File: src/rtl/data_cache_if.sv
// Processor-side request/response and memory-side line port of the data cache.
interface data_cache_if;
  // processor load/store stage
  logic         req_valid;
  logic         req_we;
  logic [31:0]  req_addr;
  logic [31:0]  req_wdata;
  logic         req_ready;
  logic [31:0]  rsp_rdata;
  // line memory
  logic [31:0]  rAddr;
  logic [127:0] rData;
  logic         rValid;
  logic [31:0]  wAddr;
  logic [127:0] wData;
  logic         WE;
  logic         wDone;

  // cache side
  modport slave (
    input  req_valid, req_we, req_addr, req_wdata, rData, rValid, wDone,
    output req_ready, rsp_rdata, rAddr, wAddr, wData, WE
  );

  // processor + memory side
  modport master (
    output req_valid, req_we, req_addr, req_wdata, rData, rValid, wDone,
    input  req_ready, rsp_rdata, rAddr, wAddr, wData, WE
  );
endinterface

File: src/rtl/data_cache.sv
// Direct-mapped, write-back, write-allocate data cache. Hits complete in the
// request cycle; misses write back a dirty victim, fetch the line, and let the
// held request replay as a hit.
module data_cache #(
  parameter int LINES      = 16,
  parameter int INDEX_BITS = 4
) (
  input logic         clk,
  input logic         rst,
  data_cache_if.slave bus
);
  localparam int TAG_BITS = 28 - INDEX_BITS;

  typedef enum logic [1:0] {IDLE, WRITEBACK, FILL} state_e;

  state_e                state_q, state_d;
  logic [LINES-1:0]      valid_q, valid_d;
  logic [LINES-1:0]      dirty_q, dirty_d;
  logic [TAG_BITS-1:0]   tag_q  [LINES];
  logic [127:0]          data_q [LINES];
  logic [31:0]           rAddr_q, rAddr_d;
  logic [31:0]           wAddr_q, wAddr_d;
  logic [127:0]          wData_q, wData_d;
  logic                  WE_q, WE_d;
  // first FILL cycle: rValid may still refer to the previous rAddr
  logic                  fill_first_q, fill_first_d;

  logic [INDEX_BITS-1:0] idx;
  logic [TAG_BITS-1:0]   tag;
  logic [1:0]            off;
  logic                  hit;
  logic                  ready;
  logic                  line_we;
  logic [127:0]          line_wdata;
  logic [TAG_BITS-1:0]   line_wtag;
  logic                  unused_addr;

  assign idx         = bus.req_addr[INDEX_BITS+3:4];
  assign tag         = bus.req_addr[31:INDEX_BITS+4];
  assign off         = bus.req_addr[3:2];
  assign hit         = valid_q[idx] && (tag_q[idx] == tag);
  assign unused_addr = ^bus.req_addr[1:0];

  assign bus.req_ready = ready && !rst;
  assign bus.rsp_rdata = rst ? 32'h0 : data_q[idx][{off, 5'b0} +: 32];
  assign bus.rAddr     = rAddr_q;
  assign bus.wAddr     = wAddr_q;
  assign bus.wData     = wData_q;
  assign bus.WE        = WE_q;

  // Lookup, miss sequencing and line-array update selection
  always_comb begin
    state_d      = state_q;
    valid_d      = valid_q;
    dirty_d      = dirty_q;
    rAddr_d      = rAddr_q;
    wAddr_d      = wAddr_q;
    wData_d      = wData_q;
    WE_d         = WE_q;
    fill_first_d = 1'b0;
    ready        = 1'b0;
    line_we      = 1'b0;
    line_wdata   = data_q[idx];
    line_wtag    = tag_q[idx];
    case (state_q)
      IDLE: begin
        if (bus.req_valid) begin
          if (hit) begin
            ready = 1'b1;
            if (bus.req_we) begin
              line_we                        = 1'b1;
              line_wdata[{off, 5'b0} +: 32]  = bus.req_wdata;
              dirty_d[idx]                   = 1'b1;
            end
          end else if (valid_q[idx] && dirty_q[idx]) begin
            state_d = WRITEBACK;
            wAddr_d = {tag_q[idx], idx, 4'b0};
            wData_d = data_q[idx];
            WE_d    = 1'b1;
          end else begin
            state_d      = FILL;
            rAddr_d      = {tag, idx, 4'b0};
            fill_first_d = 1'b1;
          end
        end
      end
      WRITEBACK: begin
        if (bus.wDone) begin
          dirty_d[idx] = 1'b0;
          WE_d         = 1'b0;
          state_d      = FILL;
          rAddr_d      = {tag, idx, 4'b0};
          fill_first_d = 1'b1;
        end
      end
      FILL: begin
        if (!fill_first_q && bus.rValid) begin
          line_we      = 1'b1;
          line_wdata   = bus.rData;
          line_wtag    = tag;
          valid_d[idx] = 1'b1;
          dirty_d[idx] = 1'b0;
          state_d      = IDLE;
        end
      end
      default: state_d = IDLE;
    endcase
  end

  // Control state and memory-port registers
  always_ff @(posedge clk) begin
    if (rst) begin
      state_q      <= IDLE;
      valid_q      <= '0;
      dirty_q      <= '0;
      rAddr_q      <= '0;
      wAddr_q      <= '0;
      wData_q      <= '0;
      WE_q         <= 1'b0;
      fill_first_q <= 1'b0;
    end else begin
      state_q      <= state_d;
      valid_q      <= valid_d;
      dirty_q      <= dirty_d;
      rAddr_q      <= rAddr_d;
      wAddr_q      <= wAddr_d;
      wData_q      <= wData_d;
      WE_q         <= WE_d;
      fill_first_q <= fill_first_d;
    end
  end

  // Line data/tag array; contents are meaningless while the valid bit is clear
  always_ff @(posedge clk) begin
    if (line_we && !rst) begin
      data_q[idx] <= line_wdata;
      tag_q[idx]  <= line_wtag;
    end
  end
endmodule
File: src/flat_wrapper.sv
// flat-port wrapper written by rule: the top's interface ports become plain ports
module data_cache_flat 
#(
  parameter int LINES      = 16,
  parameter int INDEX_BITS = 4
)
  (clk, rst, bus_req_valid, bus_req_we, bus_req_addr, bus_req_wdata, bus_rData, bus_rValid, bus_wDone, bus_req_ready, bus_rsp_rdata, bus_rAddr, bus_wAddr, bus_wData, bus_WE);
  data_cache_if bus_i ();
  input logic clk;
  input logic rst;
  input wire logic [$bits(bus_i.req_valid)-1:0] bus_req_valid;
  input wire logic [$bits(bus_i.req_we)-1:0] bus_req_we;
  input wire logic [$bits(bus_i.req_addr)-1:0] bus_req_addr;
  input wire logic [$bits(bus_i.req_wdata)-1:0] bus_req_wdata;
  input wire logic [$bits(bus_i.rData)-1:0] bus_rData;
  input wire logic [$bits(bus_i.rValid)-1:0] bus_rValid;
  input wire logic [$bits(bus_i.wDone)-1:0] bus_wDone;
  output wire logic [$bits(bus_i.req_ready)-1:0] bus_req_ready;
  output wire logic [$bits(bus_i.rsp_rdata)-1:0] bus_rsp_rdata;
  output wire logic [$bits(bus_i.rAddr)-1:0] bus_rAddr;
  output wire logic [$bits(bus_i.wAddr)-1:0] bus_wAddr;
  output wire logic [$bits(bus_i.wData)-1:0] bus_wData;
  output wire logic [$bits(bus_i.WE)-1:0] bus_WE;
  assign bus_i.req_valid = bus_req_valid;
  assign bus_i.req_we = bus_req_we;
  assign bus_i.req_addr = bus_req_addr;
  assign bus_i.req_wdata = bus_req_wdata;
  assign bus_i.rData = bus_rData;
  assign bus_i.rValid = bus_rValid;
  assign bus_i.wDone = bus_wDone;
  assign bus_req_ready = bus_i.req_ready;
  assign bus_rsp_rdata = bus_i.rsp_rdata;
  assign bus_rAddr = bus_i.rAddr;
  assign bus_wAddr = bus_i.wAddr;
  assign bus_wData = bus_i.wData;
  assign bus_WE = bus_i.WE;
  data_cache #(.LINES(LINES), .INDEX_BITS(INDEX_BITS)) u_core (.clk(clk), .rst(rst), .bus(bus_i));
endmodule
File: config.mk
export PLATFORM = ihp-sg13g2
export DESIGN_NAME = data_cache_flat
export DESIGN_NICKNAME = d
export VERILOG_FILES = /design/src/rtl/data_cache_if.sv /design/src/rtl/data_cache.sv /design/src/flat_wrapper.sv
export SDC_FILE = /design/constraint.sdc
export NUM_CORES = 2
export LEC_CHECK = 0
export BUFFER_PORTS_ARGS = -buffer_cell sg13g2_buf_2
export CAP_MARGIN = 10
export CORE_MARGIN = 24
export CORE_UTILIZATION = 62
export CTS_CLUSTER_DIAMETER = 200
export DETAILED_ROUTE_END_ITERATION = 16
export GPL_ROUTABILITY_DRIVEN = 0
export MAX_ROUTING_LAYER = Metal4
export PLACE_DENSITY_LB_ADDON = 0.25
export SYNTH_ARGS = -nofsm -noshare
export SYNTH_HDL_FRONTEND = slang
export SYNTH_SLANG_ARGS = --single-unit
File: constraint.sdc
create_clock -name clk -period 3.2 [get_ports clk]
set_input_delay 0.64 -clock clk [delete_from_list [all_inputs] [get_ports clk]]
set_output_delay 0.64 -clock clk [all_outputs]
set_load 0.02 [all_outputs]
File: ihp-sg13g2_excerpts/config.mk
# Excerpt of ihp-sg13g2/config.mk
# A value set with ?= is a default, which the design's own settings replace.
export DONT_USE_CELLS += \
sg13g2_lgcp_1 \
sg13g2_sighold \
sg13g2_slgcp_1 \
sg13g2_dfrbp_2
export IO_PLACER_V ?= Metal2
export IO_PLACER_H ?= Metal3
export MIN_ROUTING_LAYER    ?= Metal2
export MAX_ROUTING_LAYER    ?= Metal5
File: ihp-sg13g2_excerpts/tech.lef
# Excerpt of ihp-sg13g2/lef/sg13g2_tech.lef
LAYER Metal2
  TYPE ROUTING ;
  DIRECTION VERTICAL ;
  PITCH 0.48 ;
  WIDTH 0.20 ;
END Metal2
LAYER Metal3
  TYPE ROUTING ;
  DIRECTION HORIZONTAL ;
  PITCH 0.42 ;
  WIDTH 0.20 ;
END Metal3
LAYER Metal4
  TYPE ROUTING ;
  DIRECTION VERTICAL ;
  PITCH 0.48 ;
  WIDTH 0.20 ;
END Metal4
LAYER Metal5
  TYPE ROUTING ;
  DIRECTION HORIZONTAL ;
  PITCH 0.42 ;
  WIDTH 0.20 ;
END Metal5
# Excerpt of ihp-sg13g2/lef/sg13g2_stdcell.lef
SITE CoreSite
  CLASS CORE ;
  SIZE 0.48 BY 3.78 ;
END CoreSite
File: ihp-sg13g2_excerpts/setRC.tcl
# Excerpt of ihp-sg13g2/setRC.tcl
# Resistance in kohm and capacitance in pF, per um of wire. Final timing uses extracted values instead.
set_layer_rc -layer Metal2 -resistance 2.53519E-03 -capacitance 1.69121E-04
set_layer_rc -layer Metal3 -resistance 1.54329E-03 -capacitance 1.82832E-04
set_layer_rc -layer Metal4 -resistance 6.31424E-04 -capacitance 1.66454E-04
set_layer_rc -layer Metal5 -resistance 6.84051E-04 -capacitance 8.57431E-05
set_wire_rc -signal -resistance 2.07259E-03 -capacitance 1.73072E-04
set_wire_rc -clock -resistance 2.48603E-03 -capacitance 1.44812E-04
File: ihp-sg13g2_excerpts/cells.lib
/* Parts of the Liberty data used for synthesis and timing (excerpt, values as in the source).
   Cells: for some kinds of gate, the type with the most total area after synthesis. It also covers
   part of the worst setup path after layout. Some of that path's arcs have their delay table, in
   full. The other tables are samples, cut to their first index points. Everything else is left out.
   */
/* ihp-sg13g2/lib/sg13g2_stdcell_typ_1p20V_25C.lib */
library (sg13g2_stdcell_typ_1p20V_25C) {
  delay_model : table_lookup;
  capacitive_load_unit (1,pf);
  leakage_power_unit : "1pW";
  time_unit : "1ns";
  voltage_unit : "1V";
  nom_temperature : 25;
  nom_voltage : 1.2;
  operating_conditions (sg13g2_stdcell_typ_1p20V_25C) {
    process : 1;
    temperature : 25;
    voltage : 1.2;
  }
  lu_table_template (TIMING_DELAY_7x7ds1) {
    variable_1 : input_net_transition;
    variable_2 : total_output_net_capacitance;
  }
  power_lut_template (passive_POWER_7x1ds1) {
    variable_1 : input_transition_time;
  }
  cell (sg13g2_a21oi_2) {
    area : 14.5152;
    cell_leakage_power : 228.946;
    pin (Y) {
      direction : "output";
      function : "!((A1*A2)+B1)";
    }
    pin (A1) {
      direction : "input";
      capacitance : 0.00581304;
      rise_capacitance : 0.00575811;
      fall_capacitance : 0.00586796;
    }
    pin (A2) {
      direction : "input";
      capacitance : 0.00608028;
      rise_capacitance : 0.00617136;
      fall_capacitance : 0.0059892;
    }
    pin (B1) {
      direction : "input";
      capacitance : 0.00564011;
      rise_capacitance : 0.00578165;
      fall_capacitance : 0.00549856;
    }
  }
  cell (sg13g2_buf_16) {
    area : 45.36;
    pin (X) {
      direction : "output";
      function : "A";
      timing () {
        related_pin : "A";
        timing_sense : positive_unate;
        timing_type : combinational;
        cell_rise (TIMING_DELAY_7x7ds1) {
          index_1 ("0.0186, 0.0966, 0.174, 0.3294, 0.6408, 1.263, 2.5074");
          index_2 ("0.001, 0.3744, 0.624, 1.0368, 1.728, 2.88, 4.8");
          values ( \
            "0.0559696, 0.129942, 0.174003, 0.246122, 0.366899, 0.567565, 0.901839", \
            "0.09361, 0.168776, 0.212744, 0.284899, 0.405533, 0.606663, 0.940961", \
            "0.118026, 0.195208, 0.238981, 0.311206, 0.431669, 0.632459, 0.966917", \
            "0.153532, 0.234971, 0.278392, 0.350112, 0.470125, 0.670778, 1.00496", \
            "0.20233, 0.294003, 0.336776, 0.408536, 0.527923, 0.72739, 1.06152", \
            "0.267844, 0.375442, 0.419163, 0.490642, 0.60992, 0.808407, 1.14129", \
            "0.357741, 0.487835, 0.534002, 0.609052, 0.728364, 0.926306, 1.25873" \
          );
        }
      }
    }
    pin (A) {
      direction : "input";
      capacitance : 0.0170499;
      rise_capacitance : 0.0173358;
      fall_capacitance : 0.016764;
    }
  }
  cell (sg13g2_buf_8) {
    area : 23.5872;
    cell_leakage_power : 692.69;
    pin (X) {
      direction : "output";
      function : "A";
    }
    pin (A) {
      direction : "input";
      capacitance : 0.00856578;
      rise_capacitance : 0.00870885;
      fall_capacitance : 0.00842272;
    }
  }
  cell (sg13g2_dfrbpq_1) {
    area : 48.9888;
    cell_leakage_power : 510.516;
    pin (Q) {
      direction : "output";
      function : "IQ";
    }
    pin (CLK) {
      direction : "input";
      capacitance : 0.00276968;
      rise_capacitance : 0.00296935;
      fall_capacitance : 0.00253673;
      internal_power () {
        rise_power (passive_POWER_7x1ds1) {
          index_1 ("0.0186, 0.0966");
          values ( \
            "0.0110468, 0.0106605" \
          );
        }
      }
    }
    pin (D) {
      direction : "input";
      capacitance : 0.00141962;
      rise_capacitance : 0.00140953;
      fall_capacitance : 0.00142972;
    }
    pin (RESET_B) {
      direction : "input";
      capacitance : 0.00508666;
      rise_capacitance : 0.00509659;
      fall_capacitance : 0.00507838;
    }
    ff (IQ,IQN) {
      clear : "RESET_B'";
      clocked_on : "CLK";
      next_state : "D";
    }
  }
  cell (sg13g2_mux4_1) {
    area : 38.1024;
    cell_leakage_power : 464.975;
    pin (X) {
      direction : "output";
      function : "(A0*(!S0*!S1))+(A1*(S0*!S1))+(A2*(!S0*S1))+(A3*(S0*S1))";
    }
    pin (A0) {
      direction : "input";
      capacitance : 0.0027824;
      rise_capacitance : 0.00282588;
      fall_capacitance : 0.00273892;
    }
    pin (A1) {
      direction : "input";
      capacitance : 0.00275974;
      rise_capacitance : 0.00280055;
      fall_capacitance : 0.00271894;
    }
    pin (A2) {
      direction : "input";
      capacitance : 0.00278105;
      rise_capacitance : 0.0028228;
      fall_capacitance : 0.0027393;
    }
    pin (A3) {
      direction : "input";
      capacitance : 0.00284281;
      rise_capacitance : 0.00288339;
      fall_capacitance : 0.00280222;
    }
    pin (S0) {
      direction : "input";
      capacitance : 0.00824878;
      rise_capacitance : 0.00983066;
      fall_capacitance : 0.0066669;
    }
    pin (S1) {
      direction : "input";
      capacitance : 0.00501805;
      rise_capacitance : 0.0050733;
      fall_capacitance : 0.0049628;
    }
  }
  cell (sg13g2_nand3_1) {
    area : 9.072;
    pin (Y) {
      direction : "output";
      function : "!(A*B*C)";
      timing () {
        related_pin : "B";
        timing_sense : negative_unate;
        timing_type : combinational;
        cell_fall (TIMING_DELAY_7x7ds1) {
          index_1 ("0.0186, 0.0966, 0.174, 0.3294, 0.6408, 1.263, 2.5074");
          index_2 ("0.001, 0.0234, 0.039, 0.0648, 0.108, 0.18, 0.3");
          values ( \
            "0.0533148, 0.188643, 0.281644, 0.435409, 0.692412, 1.12095, 1.83511", \
            "0.0793009, 0.223065, 0.316535, 0.470481, 0.727995, 1.15692, 1.87092", \
            "0.0964369, 0.254611, 0.349713, 0.504202, 0.761771, 1.19054, 1.9057", \
            "0.119542, 0.308527, 0.411013, 0.569884, 0.82877, 1.25777, 1.97299", \
            "0.151558, 0.395689, 0.514605, 0.689952, 0.960926, 1.39386, 2.10871", \
            "0.19783, 0.52577, 0.675432, 0.886294, 1.19177, 1.65365, 2.38264", \
            "0.268195, 0.709684, 0.911292, 1.18024, 1.55747, 2.09096, 2.88425" \
          );
        }
      }
    }
    pin (A) {
      direction : "input";
      capacitance : 0.00287977;
      rise_capacitance : 0.00291574;
      fall_capacitance : 0.0028438;
    }
    pin (B) {
      direction : "input";
      capacitance : 0.00300949;
      rise_capacitance : 0.00311491;
      fall_capacitance : 0.00290407;
    }
    pin (C) {
      direction : "input";
      capacitance : 0.00297917;
      rise_capacitance : 0.00310025;
      fall_capacitance : 0.00285809;
    }
  }
}
-- Cells and area after synthesis, for the excerpt's cell types
- cells by type (library cell ; count ; total area (µm²)):
    dfrbpq_1 ; 2652 ; 129918.3
    mux4_1 ; 776 ; 29567.5
    a21oi_2 ; 1225 ; 17781.1
    buf_8 ; 596 ; 14058.0
    buf_16 ; 169 ; 7665.8
    nand3_1 ; 14 ; 127.0
    other types (31) ; 5661 ; 49663.3
    total ; 11093 ; 248781.0

-- Worst setup path after layout, arc by arc
Extracted parasitics: loads include the wires, and delays are computed at the effective capacitance, not at the whole load.
- path type: in2reg
- arrival at the input port: 0.6400 ns
- arc by arc (library cell ; arc ; edge in and out ; wire delay to the input (ns) ; input slew (ns) ; load (pF) ; cell delay (ns) ; arrival at the output (ns)):
    buf_8 ; A -> X ; rise -> rise ; 0.0002 ; 0.0003 ; 0.0863 ; 0.0787 ; 0.7189
    buf_16 ; A -> X ; rise -> rise ; 0.0020 ; 0.0542 ; 0.0443 ; 0.0816 ; 0.8025
    buf_1 ; A -> X ; rise -> rise ; 0.0004 ; 0.0260 ; 0.0120 ; 0.0851 ; 0.8880
    buf_8 ; A -> X ; rise -> rise ; 0.0002 ; 0.0572 ; 0.0422 ; 0.0907 ; 0.9788
    mux2_1 ; S -> X ; rise -> fall ; 0.0003 ; 0.0346 ; 0.0052 ; 0.1578 ; 1.1369
    mux4_1 ; A3 -> X ; fall -> fall ; 0.0000 ; 0.0406 ; 0.0228 ; 0.2585 ; 1.3955
    buf_1 ; A -> X ; fall -> fall ; 0.0008 ; 0.1002 ; 0.0064 ; 0.1001 ; 1.4964
    and2_1 ; B -> X ; fall -> fall ; 0.0001 ; 0.0314 ; 0.0070 ; 0.0824 ; 1.5789
    o21ai_1 ; A2 -> Y ; fall -> rise ; 0.0001 ; 0.0334 ; 0.0045 ; 0.0890 ; 1.6680
    nand3_1 ; B -> Y ; rise -> fall ; 0.0000 ; 0.0809 ; 0.0062 ; 0.1072 ; 1.7753
    buf_4 ; A -> X ; fall -> fall ; 0.0000 ; 0.0984 ; 0.0372 ; 0.1250 ; 1.9004
    buf_1 ; A -> X ; fall -> fall ; 0.0022 ; 0.0441 ; 0.0096 ; 0.0846 ; 1.9872
    buf_2 ; A -> X ; fall -> fall ; 0.0000 ; 0.0388 ; 0.0323 ; 0.1125 ; 2.0998
    or4_1 ; B -> X ; fall -> fall ; 0.0002 ; 0.0614 ; 0.0124 ; 0.2402 ; 2.3401
    nor4_2 ; A -> Y ; fall -> rise ; 0.0002 ; 0.0725 ; 0.0152 ; 0.2140 ; 2.5543
    buf_8 ; A -> X ; rise -> rise ; 0.0002 ; 0.1845 ; 0.1612 ; 0.1740 ; 2.7285
    buf_16 ; A -> X ; rise -> rise ; 0.0180 ; 0.1042 ; 0.0180 ; 0.0994 ; 2.8459
    nor3_1 ; C -> Y ; rise -> fall ; 0.0004 ; 0.0226 ; 0.0052 ; 0.0345 ; 2.8808
    a221oi_1 ; C1 -> Y ; fall -> rise ; 0.0000 ; 0.0493 ; 0.0383 ; 0.3485 ; 3.2294
    buf_8 ; A -> X ; rise -> rise ; 0.0018 ; 0.5295 ; 0.0495 ; 0.2074 ; 3.4385
    buf_2 ; A -> X ; rise -> rise ; 0.0017 ; 0.0561 ; 0.0240 ; 0.1093 ; 3.5495
    a21oi_2 ; A1 -> Y ; rise -> fall ; 0.0003 ; 0.0591 ; 0.0046 ; 0.0588 ; 3.6086
- arrival: 3.6087 ns
- required time: 3.5592 ns
- slack: -0.0494 ns

==> impl_metrics.py <==
metrics = {
    "synthesis": {
        "netlist_instances": 11100,
        "netlist_top_cells_area": "dfrbpq_1, mux4_1, a21oi_2, a21oi_1, buf_8",
        "synth_top_area_share": 0.522,
        "synth_cell_types": 37,
        "synth_area_mm2": 0.249,
        "synth_ff_type": "dfrbpq_1",
        "synth_seq_cells": 2652,
        "synth_common_cells": "dfrbpq_1, a21oi_1, nor2_1",
        "syn_avg_cell_area_um2": 22.4,
        "yosys.area.top_type": "dfrbpq_1",
        "yosysMostFrequentCell": "dfrbpq_1",
        "yosysWarnings": 1,
        "ys_seq_area_frac": 0.522,
    },
    "sta": {
        "fanout_violations": 1,
        "slew_viol_final": 0,
        "rsz0062_at_grt": "yes",
        "period_minus_slack_ps": 3250,
        "worstMarginPinSlew_ps": 529,
        "setup_viol": 30,
        "worst_clock_skew_ps": 22.6,
        "hold_viol": 0,
        "fin_crit_sh": 1.02,
        "worst_slack_ps": -49.4,
        "clock.fmax_mhz": 308,
        "slew_headroom": 0.789,
        "hold_slack_ps": 282,
        "finalSetupTns_ps": -551,
    },
    "routing": {
        "wl_metal4_um": 50200,
        "wirelength_um": 649000,
        "first_iter_violations": 8308,
        "wl_metal2_um": 316000,
        "vias": 106000,
        "drc": 0,
        "vias_per_cell": 6.64,
        "avgRoutedWirePerCell_um": 40.6,
        "antenna_left": 0,
        "route.metal3.wl_um": 283000,
        "dr.pass1.iters": 5,
    },
    "status": {
        "violations": "fanout limit, setup timing",
        "outcome": "finished, violations left",
    },
    "clock_tree": {
        "clock_latency_ps": 490,
        "cts_max_level": 6,
        "clkSlewWorstSetupHoldPaths_ps": 20,
        "cts_tree": "built",
        "cts-hold-fix-buffers": 0,
        "clock_path_buffers": 4,
        "clock-root-buffer": "buf_16",
        "clock-sinks": 2652,
        "cts_made_buffers": 413,
    },
    "setup_path": {
        "crit_fanout": 7,
        "worst_ep_required_time_ps": 3560,
        "r2r-end": "u_core.data_q[13][59]$_DFFE_PP_",
        "timing.rr.start": "u_core.tag_q[10][21]$_DFFE_PP_",
        "cp_num_buf_inv": 12,
        "arrival_ps": 3610,
        "path_delay_family": "buffers and inverters",
        "cp.depth": 22,
        "end_kind": "register",
        "critical_path_class": "in -> reg",
        "cpMostUsedCell": "buf_8",
        "max_stage_delay_ps": 350,
        "cp-start-kind": "input pin",
        "worstPathCellList": "buf_8 -> buf_16 -> buf_1 -> buf_8 -> mux2_1 -> mux4_1 -> buf_1 -> and2_1 -> o21ai_1 -> nand3_1 -> buf_4 -> buf_1 -> buf_2 -> or4_1 -> nor4_2 -> buf_8 -> buf_16 -> nor3_1 -> a221oi_1 -> buf_8 -> buf_2 -> a21oi_2",
        "cp_slowest_cell": "a221oi_1",
        "reg2regPathDepth": 18,
        "r2r_slack_ps": 210,
    },
    "global_route": {
        "grt_usage": 0.239,
        "antenna_found_initial": 12,
        "grt.overflow.total": 0,
        "grt_pass1_wl_um": 923000,
        "first_global_vias": 105000,
        "grt_max_degree": 17,
    },
    "die": {
        "die_w_um": 681,
        "io_pins": 424,
        "die_h_um": 681,
        "tap_cells": 0,
        "fp.coreArea_mm2": 0.397,
        "die-area_mm2": 0.464,
        "rows": 166,
        "initial_core_util": 0.626,
    },
    "finish": {
        "fin_cells": 16000,
        "fin_area_mm2": 0.306,
        "drive_gt1_frac": 0.244,
        "syn2layout_area_growth_pct": 23.2,
        "nNetsFinal": 16100,
    },
    "worst_hold_path": {
        "holdCritStartpoint": "u_core.tag_q[5][15]$_DFFE_PP_",
        "hold_depth": 2,
        "hp-class": "reg -> reg",
        "holdPathEnd": "u_core.tag_q[5][15]$_DFFE_PP_",
    },
    "place": {
        "dpl_worst_slack_ps": -1060,
        "place_hpwl_um": 503000,
        "io_buffers": 413,
        "numPlacedInstances": 15400,
        "postPlaceCellArea_mm2": 0.284,
    },
    "power_and_ir_drop": {
        "ir_drop_mv": 11.4,
        "leakage_nw": 8650,
        "power_density_mw_per_mm2": 338,
    },
    "job": {
        "maxCapViolCount": 0,
    },
}
==> kinds of logic after synthesis <==
group	synth area share
AOI/OAI and AO/OA	0.153
DFF	0.522
and+or+nand+nor	0.0787
buffers and inverters	0.114
muxes	0.130
xor gates and xnor gates	0.00158
other	0.0000583
==> layer usage <==
metal / global-route usage / up-vias / share of wire
Metal5: - / - / 0
Metal2: 0.414 / 51700 / 0.49
Metal4: 0.0202 / 0 / 0.077
Metal3: 0.273 / 4949 / 0.44
Metal1: - / 49300 / -
==> where the power goes <==
part	total [mW]	switching, mW	internal, mW
Sequential	55.9	2.48	53.4
Combinational	16.7	8.95	7.77
Clock	30.9	10.5	20.4
Total	104	21.9	81.6
==> cell usage in the layout (no fill, tap or decap), drive strengths merged, types with 6 or more instances in the layout <==
master / count
a221oi: 134
a22oi: 11
mux2: 159
nor2: 1749
xor2: 6
mux4: 776
a21oi: 3084
buf: 3565
nor2b: 65
nand2b: 32
or2: 14
nand2: 463
nor4: 10
tiehi: 2652
o21ai: 151
dfrbpq: 2652
antennanp: 24
nor3: 161
tielo: 8
xnor2: 21
and2: 38
nand4: 12
nand3: 14
inv: 145
==> what timing repair did <==
action | CTS | global route
setup buffers | 36 | 31
cloned | 0 | 0
setup endpoints to repair | 343 | 1810
pin swaps | 9 | 20
gates resized for setup | 178 | 75
==> sequential cells by signal, summed over array words and instances (netlist names), 2 cells and up <==
signal            cells
u_core.state_q        2
u_core.bus.wAddr     28
u_core.tag_q        384
u_core.bus.rAddr     28
u_core.dirty_q       16
u_core.valid_q       16
u_core.data_q      2048
u_core.bus.wData    128
==> layout make-up <==
cell class	count	area (µm²)
diodes	24	131
flip-flops and latches	2652	130000
repair buffers	3116	45300
multi-input cells	6918	90600
inverters	144	791
clock inverters	1	10.9
clock buffers	449	20400
fillers	14300	90900
tie cells	2660	19300
==> through the flow <==
stage	utilization	total power, mW
floorplan	-	66.8
global placement	0.714	71.0
detailed placement	0.715	72.0
CTS	0.769	103
global route	0.771	106
finish	0.771	104
==> worst reg2reg max path, stage by stage, from the launching register on <==
cell	delay [ps]
dfrbpq_1	180
mux4_1	210
mux2_2	170
xnor2_1	160
a21oi_2	110
or4_1	320
buf_1	110
buf_4	90
nor4_2	180
nand4_1	180
buf_4	150
buf_4	90
a21oi_2	100
buf_8	140
buf_8	130
buf_2	220
buf_2	180
nor2_1	60
a21oi_1	80
==> how the worst max path moves through the flow <==
stage	slack (ps)	start	end
after floorplan	290	bus_req_addr[4]	bus_rsp_rdata[17]
after global placement	-500	bus_req_addr[5]	u_core.tag_q[1][17]$_DFFE_PP_
after detailed placement	-1060	bus_req_addr[7]	u_core.data_q[15][0]$_DFFE_PP_
after CTS	-30	bus_req_addr[5]	bus_req_ready
after global routing	-30	bus_req_addr[7]	bus_req_ready
final	-50	bus_req_addr[5]	u_core.data_q[4][62]$_DFFE_PP_
(Power assumes the default switching activity.)
